## src/rtl/sdram_stream_reader.sv

```systemverilog
// Streams LENGTH words from the sdram front-end read port
// into a small FIFO exposed as a valid/ready stream.
module sdram_stream_reader #(
  parameter int ADDR_W      = 24,
  parameter int DATA_W      = 16,
  parameter int LEN_W       = 16,
  parameter int FIFO_DEPTH  = 8,
  parameter int ACK_TIMEOUT = 1023
) (
  input  logic              clk,
  input  logic              rst,
  input  logic              start,
  input  logic [ADDR_W-1:0] start_addr,
  input  logic [LEN_W-1:0]  length,
  input  logic              abort,
  output logic              busy,
  output logic              done,
  output logic              err,
  output logic [ADDR_W-1:0] mem_address,
  output logic              mem_read_req,
  input  logic              mem_read_ack,
  input  logic [DATA_W-1:0] mem_data,
  output logic [DATA_W-1:0] out_data,
  output logic              out_valid,
  input  logic              out_ready
);

  localparam int PW = $clog2(FIFO_DEPTH);
  localparam int CW = PW + 1;
  localparam int TW = $clog2(ACK_TIMEOUT + 1);

  typedef enum logic [2:0] {
    IDLE,
    ISSUE,
    WAIT_ACK,
    WAIT_REL,
    FINISH
  } state_t;

  state_t            state;
  logic [DATA_W-1:0] fifo_mem [FIFO_DEPTH];
  logic [PW-1:0]     wr_ptr;
  logic [PW-1:0]     rd_ptr;
  logic [CW-1:0]     count;
  logic              reserved;
  logic [ADDR_W-1:0] addr;
  logic [LEN_W-1:0]  remaining;
  logic [TW-1:0]     tmo;

  logic push;
  logic pop;
  logic slot_free;
  logic tmo_hit;

  // Only one handshake is ever in flight, so the
  // reserved slot is always the one at wr_ptr.
  assign push      = (state == WAIT_ACK) && mem_read_ack;
  assign pop       = out_valid && out_ready;
  assign out_valid = (count != '0);
  assign out_data  = fifo_mem[rd_ptr];
  assign slot_free = (count + CW'(reserved))
                     < CW'(FIFO_DEPTH);
  assign tmo_hit   = (tmo == TW'(ACK_TIMEOUT - 1));

  always_ff @(posedge clk) begin
    if (push) begin
      fifo_mem[wr_ptr] <= mem_data;
    end
  end

  always_ff @(posedge clk) begin
    if (rst) begin
      wr_ptr <= '0;
      rd_ptr <= '0;
      count  <= '0;
    end else begin
      if (push) begin
        wr_ptr <= wr_ptr + PW'(1);
      end
      if (pop) begin
        rd_ptr <= rd_ptr + PW'(1);
      end
      if (push && !pop) begin
        count <= count + CW'(1);
      end else if (pop && !push) begin
        count <= count - CW'(1);
      end
    end
  end

  always_ff @(posedge clk) begin
    if (rst) begin
      state        <= IDLE;
      busy         <= 1'b0;
      done         <= 1'b0;
      err          <= 1'b0;
      mem_read_req <= 1'b0;
      mem_address  <= '0;
      addr         <= '0;
      remaining    <= '0;
      reserved     <= 1'b0;
      tmo          <= '0;
    end else begin
      done <= 1'b0;
      unique case (state)
        IDLE: begin
          if (start) begin
            addr      <= start_addr;
            remaining <= length;
            err       <= 1'b0;
            busy      <= 1'b1;
            if (length == '0) begin
              state <= FINISH;
            end else begin
              state <= ISSUE;
            end
          end
        end
        ISSUE: begin
          if (abort) begin
            state <= FINISH;
          end else if (slot_free) begin
            mem_address  <= addr;
            mem_read_req <= 1'b1;
            reserved     <= 1'b1;
            tmo          <= '0;
            state        <= WAIT_ACK;
          end
        end
        WAIT_ACK: begin
          if (mem_read_ack) begin
            mem_read_req <= 1'b0;
            reserved     <= 1'b0;
            tmo          <= '0;
            state        <= WAIT_REL;
          end else if (tmo_hit) begin
            mem_read_req <= 1'b0;
            reserved     <= 1'b0;
            err          <= 1'b1;
            state        <= FINISH;
          end else begin
            tmo <= tmo + TW'(1);
          end
        end
        WAIT_REL: begin
          if (!mem_read_ack) begin
            addr      <= addr + ADDR_W'(1);
            remaining <= remaining - LEN_W'(1);
            if (remaining == LEN_W'(1) || abort) begin
              state <= FINISH;
            end else begin
              state <= ISSUE;
            end
          end else if (tmo_hit) begin
            err   <= 1'b1;
            state <= FINISH;
          end else begin
            tmo <= tmo + TW'(1);
          end
        end
        FINISH: begin
          busy  <= 1'b0;
          done  <= 1'b1;
          state <= IDLE;
        end
        default: state <= IDLE;
      endcase
    end
  end

endmodule

```

## config.mk

```make
export PLATFORM = asap7
export DESIGN_NAME = sdram_stream_reader
export DESIGN_NICKNAME = d
export VERILOG_FILES = /design/src/rtl/sdram_stream_reader.sv
export SDC_FILE = /design/constraint.sdc
export NUM_CORES = 1
export LEC_CHECK = 0
export BUFFER_PORTS_ARGS = -buffer_cell BUFx2_ASAP7_75t_R
export CAP_MARGIN = 30
export CORE_MARGIN = 1.5
export CORE_UTILIZATION = 30
export CORNER = TC
export DETAILED_ROUTE_END_ITERATION = 10
export MAX_ROUTING_LAYER = M5
export SLEW_MARGIN = 20
export SYNTH_ARGS = -nofsm -noshare
export SYNTH_HDL_FRONTEND = slang
export SYNTH_SLANG_ARGS = --single-unit
```

## constraint.sdc

```tcl
# times in ps, capacitances in fF
create_clock -name clk -period 360 [get_ports clk]
set_input_delay 54 -clock clk [delete_from_list [all_inputs] [get_ports clk]]
set_output_delay 54 -clock clk [all_outputs]
set_load 0.5 [all_outputs]
```

==> impl_metrics.sql, run 1 <==
INSERT INTO impl_metrics (metric_group, metric, value, unit) VALUES
('timing', 'min_period_over_period', '104', '%'),
('yosys', 'synthesis.yosys.warnings', '1', ''),
('layout', 'syn2layout_area_growth', '11.8', '%'),
('global_route', 'first_global_vias', '10300', ''),
('critical_path', 'timing.critical_path.max_delay_family', 'compound AO/OA/AOI/OAI gates', ''),
('layout', 'mostFrequentLayoutCells', '220 x DFFHQNx1, 183 x AO21x1, 140 x INVx1, 129 x NOR2x1', ''),
('power', 'power_per_cell_area', '16000', 'nW/um^2'),
('layout', 'num-fill-cells', '2396', ''),
('critical_path', 'timing.critical_path.from_type', 'flip-flop', ''),
('yosys', 'synth_area_per_cell', '0.123', 'sq um'),
('timing', 'fin_worst_skew', '7.57', 'ps'),
('placed_design', 'dp_cells', '1542', ''),
('power', 'switchingPower', '920', 'uW'),
('outcome', 'failed_checks', 'negative setup slack', ''),
('cts', 'cts.path.max_buffers', '3', ''),
('yosys', 'synth_nets', '1376', ''),
('yosys', 'yosys.cell_types.count', '40', ''),
('placed_design', 'portBuffers', '106', ''),
('routing', 'drc_violations_left', '0', ''),
('cts', 'clock_latency', '83', 'ps'),
('yosys', 'syn-cell-area', '161', 'sq um'),
('critical_path', 'worst_ep_required_time', '306', 'ps'),
('cts', 'tritoncts', 'built', ''),
('power', 'netSwitchingFraction', '31.9', '%'),
('power', 'cellInternalPower', '1960', 'uW'),
('critical_path', 'critical_path_peak_fanout', '28', ''),
('die', 'standard_cell_rows', '85', ''),
('die', 'initial_utilization', '30.3', '%'),
('timing', 'timing.final.hold_violations', '0', ''),
('cts', 'cts.reportedPaths.clkPinSlew', '17', 'ps'),
('yosys', 'synth_sequential_area_ratio', '40.1', '%'),
('cts', 'cts_root_buffer', 'BUFx8', ''),
('cts', 'htree_num_levels', '1', ''),
('global_route', 'grt_use_total', '7.70', '%'),
('layout', 'stdcell_count', '1580', ''),
('min_path', 'worst_hold_path_type', 'primary input to flip-flop', ''),
('critical_path', 'cpPeakStageDelay', '72', 'ps'),
('die', 'die_height', '26.2', 'um'),
('timing', 'grt_setup_unrepaired', 'true', ''),
('timing', 'period_minus_slack', '374', 'ps'),
('critical_path', 'worst-path-buf-inv', '2', ''),
('layout', 'final_nets', '1464', ''),
('critical_path', 'crit_path_end_kind', 'primary output', ''),
('timing', 'setup_total_negative_slack', '-144', 'ps'),
('critical_path', 'critical_path_arrival', '320', 'ps'),
('timing', 'final.setup.worst_slack', '-13.9', 'ps'),
('timing', 'fmax', '2670', 'MHz'),
('flow_run', 'timing.max_cap.violations', '0', ''),
('critical_path', 'setup.worst_path.class', 'flip-flop to primary output', ''),
('global_route', 'grt_first_pass_wirelength', '5.33', 'mm'),
('timing', 'max-slew-margin-rel', '55.3', '%'),
('routing', 'drt-vias-per-instance', '7.22', ''),
('outcome', 'run_status', 'complete, but fails checks', ''),
('routing', 'finalWirelength', '3.49', 'mm'),
('routing', 'routed-via-count', '11400', ''),
('layout', 'antennaDiodeCount', '0', ''),
('critical_path', 'crit_chain', 'BUFx10 -> NAND2x1 -> OA211x2 -> AO21x1 -> OA21x2 -> BUFx2', ''),
('global_route', 'grt_max_degree', '37', ''),
('power', 'relative_contribution_of_the_clock_network_to_total_power', '21.0', '%'),
('yosys', 'syn-instance-count', '1313', ''),
('critical_path', 'crit_path_top_delay_cell', 'DFFHQNx2', ''),
('routing', 'route.antenna.remaining_nets', '0', ''),
('routing', 'drt_iter0_markers', '305', ''),
('power', 'power_leakage', '0.170', 'uW'),
('power', 'vdd.ir_drop.worst', '0.00384', 'V'),
('cts', 'cts.sink_count', '222', ''),
('cts', 'numCtsBuffers', '15', ''),
('routing', 'detailedRoute.firstPassIterationCount', '4', ''),
('placed_design', 'globalplace.congestion', '0.571', ''),
('die', 'die-area', '686', 'sq um'),
('timing', 'final-max-slew-violation-count', '0', ''),
('die', 'core', '532', 'sq um'),
('routing', 'route.detailed.wl_per_inst', '2.21', 'um'),
('die', 'floorplan.io_pins', '107', ''),
('timing', 'max_slew.worst_pin.slew', '143', 'ps'),
('power', 'power_frac_comb', '40.2', '%'),
('yosys', 'synth_seq_cells', '222', ''),
('timing', 'timing.final.setup_violations', '16', ''),
('global_route', 'globalRouteOverflowTotal', '0', ''),
('layout', 'drive_above_1_share', '29.6', '%'),
('layout', 'layout_commonest_cell', 'DFFHQNx1', ''),
('placed_design', 'place.detailed.hpwl', '2.34', 'mm'),
('power', 'power.share.sequential', '38.7', '%'),
('die', 'die_width', '26.2', 'um');
[state kept, by name (all words and copies together) (netlist names), named ones only]
signal and flops:
fifo_mem 128, addr 24, mem_address 24, remaining 16, tmo 10, count 4
rd_ptr 3, state 3, wr_ptr 3, busy 1, done 1, err 1
reserved 1
[cells by family after synthesis]
logic type / synth area share (%)
adder cells (fa/ha/maj): 0.127
AO/OA/AOI/OAI: 27.0
XOR/XNOR: 0.705
AND/OR/NAND/NOR: 23.7
buffers and inverters: 8.30
flip-flops: 40.1
[timing repair]
item | 4_1_cts | 5_1_grt
cloned | 1 | 5
hold buffers | 3 | 2
setup buffers | 1 | 0
endpoints found under the setup margin | 16 | 16
gates resized for setup | 27 | 12
endpoints found under the hold margin | 5 | 3
pin swaps | 0 | 0
[worst register-to-register path: cells and delay by family, from the launching register on]
kind / cells / stage delay (ps)
and+or+nand+nor: 4 / 139
DFF: 1 / 91
buffers and inverters: 2 / 73
AOI/OAI and AO/OA: 1 / 25
[final cells by class]
type                       count  area [sq um]  area share (%)
timing repair buffer         165          15.0            8.32
clock buffer                  23          5.76            3.19
tap                          170          4.96            2.75
clock inverter                 3         0.292           0.162
sequential                   222          64.8            35.9
inverter                     144          6.39            3.54
multi-input combinational    853          83.2            46.1
[stage by stage]
step,worst slack [ps],instance area [sq um],power [uW],hold WS [ps],utilization (%)
final,-13.9,180,2880,4.09,33.9
after global routing,-21.7,180,2990,0.300,33.9
after CTS,-13.7,179,2880,0.188,33.7
after detailed placement,35.3,172,2260,59.6,32.4
after global placement,39.3,172,2260,59.3,32.4
after floorplan,44.4,161,2050,56.6,-
[synth_stat cells]
cell        n  area (sq um)
AND2x2     34          2.97
AND3x1     27          2.36
AND4x1     16          1.63
AND5x1      2         0.233
AO21x1    183          16.0
AO221x1     8          1.17
AO221x2     1         0.160
AO22x1      5         0.656
AO31x2      1         0.233
AO32x1     12          1.40
AOI211x1    3         0.525
AOI21x1    17          1.98
AOI221x1    1         0.204
AOI22x1     2         0.292
BUFx2      84          6.12
BUFx3       8         0.700
BUFx4f      1         0.117
BUFx6f      1         0.146
DFFHQNx1  222          64.7
FAx1        1         0.204
INVx1     143          6.25
INVx2       1        0.0583
NAND2x1   112          9.80
NAND3x1     1         0.160
NOR2x1    129          11.3
OA211x2    83          9.68
OA21x2     59          6.02
OA22x2      1         0.146
OAI21x1    35          4.08
OAI22x1     7          1.02
OR2x2      29          2.54
OR2x4       2         0.233
OR3x1      48          4.20
OR3x2       1         0.102
OR4x1      17          1.74
OR4x2       3         0.350
OR5x1       6         0.700
XNOR2x1     1         0.175
XNOR2x2     1         0.160
XOR2x2      5         0.802
[worst paths after layout]
kind                start         endpoint  slack [ps]  depth (start not counted)
max reg2reg      state[0]  fifo_mem[1][13]          26                          7
min          mem_data[11]  fifo_mem[4][11]           4                          2
min reg2reg           err              err          60                          1
max             flip-flop      out_data[3]         -14                          6
[power groups by stage]
stage / combinational (uW) / sequential [uW] / clock [uW]
floorplan: 930 / 1120 / 0
finish: 1160 / 1120 / 606
global route: 1220 / 1130 / 636
detailed placement: 1120 / 1140 / 0
CTS: 1140 / 1120 / 615
global placement: 1120 / 1140 / 0
[routing by layer]
| layer | share of wire (%) | global-route usage, % | wire length [um] |
|---|---|---|---|
| M3 | 45 | 11.3 | 1580 |
| M2 | 44 | 14.8 | 1540 |
| M4 | 7.5 | 1.49 | 260 |
| M6 | 0 | - | 0 |
| M7 | 0 | - | 0 |
| M5 | 3.1 | 1.24 | 107 |
(Power assumes the default switching activity.)
==> run 2, diff against run 1 <==
==> constraint.sdc (replaced) <==
# times in ps, capacitances in fF
create_clock -name clk -period 360 [get_ports clk]
set_input_delay 54 -clock clk [delete_from_list [all_inputs] [get_ports clk]]
set_output_delay 54 -clock clk [all_outputs]
set_load 10 [all_outputs]
==> run 2 against run 1 <==
  * The flow still finishes with violations (negative setup slack)
  * Non-clock buffer count grew 5
  * Cell area increased by 0.88%
  * Global-route usage up 0.30 points
  * Count of clock-buffer cells in the layout down 2
  * Fmax shrank 2.7%
  * Critical path type unchanged
  * Largest power group unchanged
==> impl_metrics.sql, run 2 (synthesis results as in run 1) <==
INSERT INTO impl_metrics (metric_group, metric, value, unit) VALUES
('timing', 'timing.final.setup_violations', '16', ''),
('cts', 'cts.path.max_buffers', '3', ''),
('critical_path', 'critical_path_peak_fanout', '37', ''),
('layout', 'post-route-util', '34.2', '%'),
('global_route', 'grt.m2_usage', '14.8', '%'),
('routing', 'route.antenna.remaining_nets', '0', ''),
('layout', 'num-fill-cells', '2409', ''),
('layout', 'drive_above_1_share', '30.1', '%'),
('timing', 'period_minus_slack', '384', 'ps'),
('routing', 'route.detailed.wl_per_inst', '2.23', 'um'),
('outcome', 'run_status', 'complete, but fails checks', ''),
('timing', 'max-slew-margin-rel', '52.7', '%'),
('placed_design', 'globalplace.congestion', '0.578', ''),
('routing', 'drt-vias-per-instance', '7.19', ''),
('placed_design', 'portBuffers', '106', ''),
('global_route', 'grt_use_total', '8.00', '%'),
('placed_design', 'place.detailed.hpwl', '2.33', 'mm'),
('global_route', 'use_m3', '12.4', '%'),
('routing', 'drt_iter0_markers', '296', ''),
('layout', 'registers.top_by_ff_count', 'fifo_mem', ''),
('die', 'floorplan.io_pins', '107', ''),
('layout', 'final_nets', '1469', ''),
('global_route', 'grt_max_degree', '47', ''),
('die', 'die_width', '26.2', 'um'),
('routing', 'routed-via-count', '11400', ''),
('layout', 'antennaDiodeCount', '0', ''),
('layout', 'biggestRegsByFlops', 'fifo_mem (128), addr (24), mem_address (24)', ''),
('routing', 'finalWirelength', '3.53', 'mm'),
('routing', 'drc_violations_left', '0', ''),
('cts', 'cts.sink_count', '222', ''),
('placed_design', 'detailedPlace.worstSlack', '34.8', 'ps'),
('die', 'die_height', '26.2', 'um'),
('global_route', 'grt_use_m4', '1.50', '%'),
('global_route', 'gr-max-usage-layer', 'M2', ''),
('routing', 'detailedRoute.firstPassIterationCount', '4', ''),
('cts', 'cts.reportedPaths.clkPinSlew', '17', 'ps'),
('critical_path', 'critical_path_arrival', '330', 'ps'),
('layout', 'layout_commonest_cell', 'DFFHQNx1', ''),
('die', 'initial_utilization', '30.3', '%'),
('die', 'die-area', '686', 'sq um'),
('layout', 'syn2layout_area_growth', '12.8', '%'),
('layout', 'largest_register_ff_count', '128', ''),
('power', 'vdd.ir_drop.worst', '0.00453', 'V'),
('outcome', 'failed_checks', 'negative setup slack', ''),
('cts', 'numCtsBuffers', '15', ''),
('timing', 'fmax', '2600', 'MHz'),
('cts', 'clock_latency', '85', 'ps'),
('timing', 'min_period_over_period', '107', '%'),
('power', 'finalPower', '3200', 'uW'),
('critical_path', 'timing.critical_path.from_type', 'flip-flop', ''),
('cts', 'cts_root_buffer', 'BUFx8', ''),
('global_route', 'first_global_vias', '10500', ''),
('global_route', 'globalRouteOverflowTotal', '0', ''),
('critical_path', 'crit_path_end_kind', 'primary output', ''),
('timing', 'final.setup.worst_slack', '-24.1', 'ps'),
('die', 'core', '532', 'sq um'),
('timing', 'grt_setup_unrepaired', 'true', ''),
('flow_run', 'timing.max_cap.violations', '0', ''),
('power', 'power_per_cell_area', '17600', 'nW/um^2'),
('cts', 'htree_num_levels', '1', ''),
('cts', 'tritoncts', 'built', ''),
('timing', 'max_slew.worst_pin.slew', '151', 'ps'),
('power', 'power_leakage', '0.173', 'uW'),
('layout', 'mostFrequentLayoutCells', '220 x DFFHQNx1, 183 x AO21x1, 141 x INVx1, 129 x NOR2x1, 107 x NAND2x1', ''),
('timing', 'fin_worst_skew', '6.56', 'ps'),
('die', 'standard_cell_rows', '85', ''),
('timing', 'final-max-slew-violation-count', '0', ''),
('critical_path', 'setup.worst_path.class', 'flip-flop to primary output', ''),
('timing', 'timing.final.hold_violations', '0', ''),
('min_path', 'worst_hold_path_type', 'primary input to flip-flop', ''),
('global_route', 'grt_first_pass_wirelength', '5.49', 'mm'),
('critical_path', 'worst_ep_required_time', '306', 'ps');
==> run 2: timing repair <==
| item | CTS | global route |
|---|---|---|
| hold buffers | 6 | 1 |
| cloned | 7 | 0 |
| setup endpoints to repair | 16 | 16 |
| hold endpoints to repair | 16 | 2 |
| setup buffers | 6 | 0 |
| resized for setup | 88 | 4 |
| pin swaps | 6 | 12 |
==> run 2: power breakdown <==
group | total [uW] | switching, uW | internal, uW
clock network | 602 | 272 | 330
logic | 1480 | 777 | 699
registers | 1120 | 128 | 990
==> run 2: final timing paths <==
path,from,end,slack (ps),cells after the start
setup reg to reg,addr[2],addr[21],28,6
hold / removal,mem_data[15],fifo_mem[0][15],4,2
hold reg to reg,err,err,61,1
setup / recovery,flip-flop,out_data[13],-24,5
==> run 2: area by class of cell <==
cell class	count	area (sq um)	share of cell area (%)
inverter	144	6.36	3.49
sequential	222	64.8	35.6
clock buffer	21	5.57	3.06
tap	170	4.96	2.72
timing repair buffer	170	16.4	9.01
clock inverter	4	0.408	0.224
multi-input combinational	853	83.5	45.9
==> run 2: worst max-delay path, cell delays in order (launching register included) <==
cell,delay (ps)
DFFHQNx2,68
BUFx10,36
OA211x2,52
OR3x1,31
OA21x2,21
BUFx6f,22
==> run 2: per-layer routing <==
layer | wire length [um] | share of wire, %
M6 | 0 | 0
M3 | 1670 | 47
M4 | 258 | 7.3
M7 | 0 | 0
M5 | 86 | 2.4
M2 | 1520 | 43
==> run 2: through the flow <==
stage	TNS (ps)	cell area, sq um	hold WS [ps]	instances
final	-268	182	3.70	1584
after global routing	-399	182	0.149	1584
after CTS	-279	182	0.0381	1583
after detailed placement	0	172	60.5	1539
after global placement	0	172	59.0	1539
after floorplan	0	161	56.6	1313
==> run 3, diff against run 2 <==
--- a/config.mk
+++ b/config.mk
@@ -12,6 +12,7 @@
 export CORNER = TC
 export DETAILED_ROUTE_END_ITERATION = 10
 export MAX_ROUTING_LAYER = M5
+export RECOVER_POWER = 50
 export SLEW_MARGIN = 20
 export SYNTH_ARGS = -nofsm -noshare
 export SYNTH_HDL_FRONTEND = slang
==> run 3 against run 2 <==
  * Global-route usage did not move
  * Power fell by 0.21%
  * Count of clock-buffer cells in the layout did not move
  * Largest cell class unchanged
  * The flow still finishes with violations (negative setup slack)
==> impl_metrics.sql, run 3 (synthesis results as in run 1) <==
INSERT INTO impl_metrics (metric_group, metric, value, unit) VALUES
('outcome', 'run_status', 'complete, but fails checks', ''),
('outcome', 'failed_checks', 'negative setup slack', ''),
('critical_path', 'crit_path_end_kind', 'primary output', ''),
('critical_path', 'setup.worst_path.class', 'flip-flop to primary output', ''),
('layout', 'num-fill-cells', '2417', ''),
('critical_path', 'critical_path_arrival', '332', 'ps'),
('cts', 'cts_root_buffer', 'BUFx8', ''),
('placed_design', 'portBuffers', '106', ''),
('timing', 'period_minus_slack', '386', 'ps'),
('timing', 'max-slew-margin-rel', '52.6', '%'),
('die', 'initial_utilization', '30.3', '%'),
('cts', 'clock_latency', '85', 'ps'),
('cts', 'htree_num_levels', '1', ''),
('global_route', 'globalRouteOverflowTotal', '0', ''),
('routing', 'route.antenna.remaining_nets', '0', ''),
('layout', 'drive_above_1_share', '30.0', '%'),
('timing', 'final-max-slew-violation-count', '0', ''),
('timing', 'max_slew.worst_pin.slew', '152', 'ps'),
('min_path', 'worst_hold_path_type', 'primary input to flip-flop', ''),
('cts', 'cts.sink_count', '222', ''),
('layout', 'registers.top_by_ff_count', 'fifo_mem', ''),
('routing', 'finalWirelength', '3.54', 'mm'),
('cts', 'tritoncts', 'built', ''),
('die', 'die_height', '26.2', 'um'),
('critical_path', 'setup.reg_to_reg.worst_slack', '-8', 'ps'),
('power', 'power_per_cell_area', '17600', 'nW/um^2'),
('routing', 'drt-vias-per-instance', '7.21', ''),
('timing', 'final.setup.worst_slack', '-25.9', 'ps'),
('timing', 'setup_total_negative_slack', '-286', 'ps'),
('timing', 'grt_setup_unrepaired', 'true', ''),
('layout', 'biggestRegsByFlops', 'fifo_mem (128), addr (24), mem_address (24)', ''),
('cts', 'numCtsBuffers', '15', ''),
('die', 'floorplan.io_pins', '107', ''),
('timing', 'timing.final.setup_violations', '18', ''),
('routing', 'route.detailed.wl_per_inst', '2.23', 'um'),
('layout', 'final_nets', '1469', ''),
('layout', 'post-route-util', '34.1', '%'),
('layout', 'layout_commonest_cell', 'DFFHQNx1', ''),
('global_route', 'first_global_vias', '10500', ''),
('global_route', 'grt_max_degree', '47', ''),
('power', 'finalPower', '3190', 'uW'),
('power', 'power_leakage', '0.171', 'uW'),
('placed_design', 'place.detailed.hpwl', '2.33', 'mm'),
('timing', 'fmax', '2590', 'MHz'),
('critical_path', 'worst_ep_required_time', '306', 'ps'),
('placed_design', 'globalplace.congestion', '0.578', ''),
('timing', 'timing.final.hold_violations', '0', ''),
('die', 'die-area', '686', 'sq um'),
('placed_design', 'placed_area', '172', 'sq um'),
('global_route', 'grt_first_pass_wirelength', '5.49', 'mm'),
('flow_run', 'timing.max_cap.violations', '0', ''),
('layout', 'largest_register_ff_count', '128', ''),
('layout', 'mostFrequentLayoutCells', '220 x DFFHQNx1, 183 x AO21x1, 142 x INVx1, 129 x NOR2x1, 107 x NAND2x1', ''),
('routing', 'routed-via-count', '11400', ''),
('routing', 'drc_violations_left', '0', ''),
('global_route', 'grt_use_total', '8.00', '%'),
('cts', 'cts.path.max_buffers', '3', ''),
('timing', 'min_period_over_period', '107', '%'),
('routing', 'drt_iter0_markers', '277', ''),
('die', 'die_width', '26.2', 'um'),
('layout', 'fin_area', '181', 'sq um'),
('critical_path', 'timing.critical_path.from_type', 'flip-flop', ''),
('routing', 'detailedRoute.firstPassIterationCount', '4', ''),
('critical_path', 'critical_path_peak_fanout', '37', ''),
('die', 'standard_cell_rows', '85', ''),
('power', 'vdd.ir_drop.worst', '0.00452', 'V'),
('cts', 'cts.reportedPaths.clkPinSlew', '16', 'ps'),
('timing', 'fin_worst_skew', '6.38', 'ps'),
('layout', 'antennaDiodeCount', '0', ''),
('die', 'core', '532', 'sq um'),
('layout', 'syn2layout_area_growth', '12.4', '%');
==> run 3: cell types whose count changed in the layout (fill, tap and decap cells not counted) <==
cell / before / now
BUFx3: 30 / 28
BUFx2: 97 / 106
INVx1: 141 / 142
INVx2: 2 / 1
BUFx6f: 35 / 27
BUFx4: 0 / 1
==> run 3: what timing repair did <==
action,4_1_cts,5_1_grt
endpoints found under the setup margin,16,16
resized for setup,88,4
pin swaps,6,12
setup buffers,6,0
cloned,7,0
hold buffers,6,1
hold endpoints to repair,16,2
==> run 3: metrics by stage <==
stage / cells / hold slack [ps] / setup WS (ps)
floorplan: 1313 / 56.6 / 44.4
detailed placement: 1539 / 60.5 / 34.8
global placement: 1539 / 59.0 / 37.0
global route: 1584 / 0.149 / -27.2
finish: 1584 / 3.80 / -25.9
CTS: 1583 / 0.0381 / -19.0
==> run 3: per-layer routing <==
layer | routed length [um] | track usage (%)
M7 | 0 | -
M2 | 1510 | 14.8
M3 | 1670 | 12.4
M5 | 86 | 1.09
M6 | 0 | -
M4 | 265 | 1.50
==> run 3: worst max-delay path, stage by stage, from the launching register on <==
cell and delay [ps]:
DFFHQNx2 68, BUFx10 36, OA211x2 53, OR3x1 31, OA21x2 21, BUFx6f 22
==> run 3: path summary, 6_finish.rpt <==
| kind | end | depth (start not counted) | start |
|---|---|---|---|
| worst max-delay path | out_data[13] | 5 | flip-flop |
| worst min-delay path | fifo_mem[0][15] | 2 | mem_data[15] |
| worst max register to register | remaining[2] | 9 | state[2] |
| worst min register to register | err | 1 | err |
==> run 3: area by class of cell <==
cell class                      instances  area, sq um  area share [%]
Timing Repair Buffer                  170         15.8            8.72
Clock buffer                           21         5.57            3.07
Tap cell                              170         4.96            2.73
Clock inverter                          4        0.408           0.225
Sequential cell                       222         64.8            35.7
Inverter                              144         6.34            3.50
Multi-Input combinational cell        853         83.5            46.0
==> run 3: report_power, final <==
group | internal (uW) | switching, uW
registers | 990 | 128
logic | 694 | 776
clock network | 330 | 272
total | 2010 | 1180
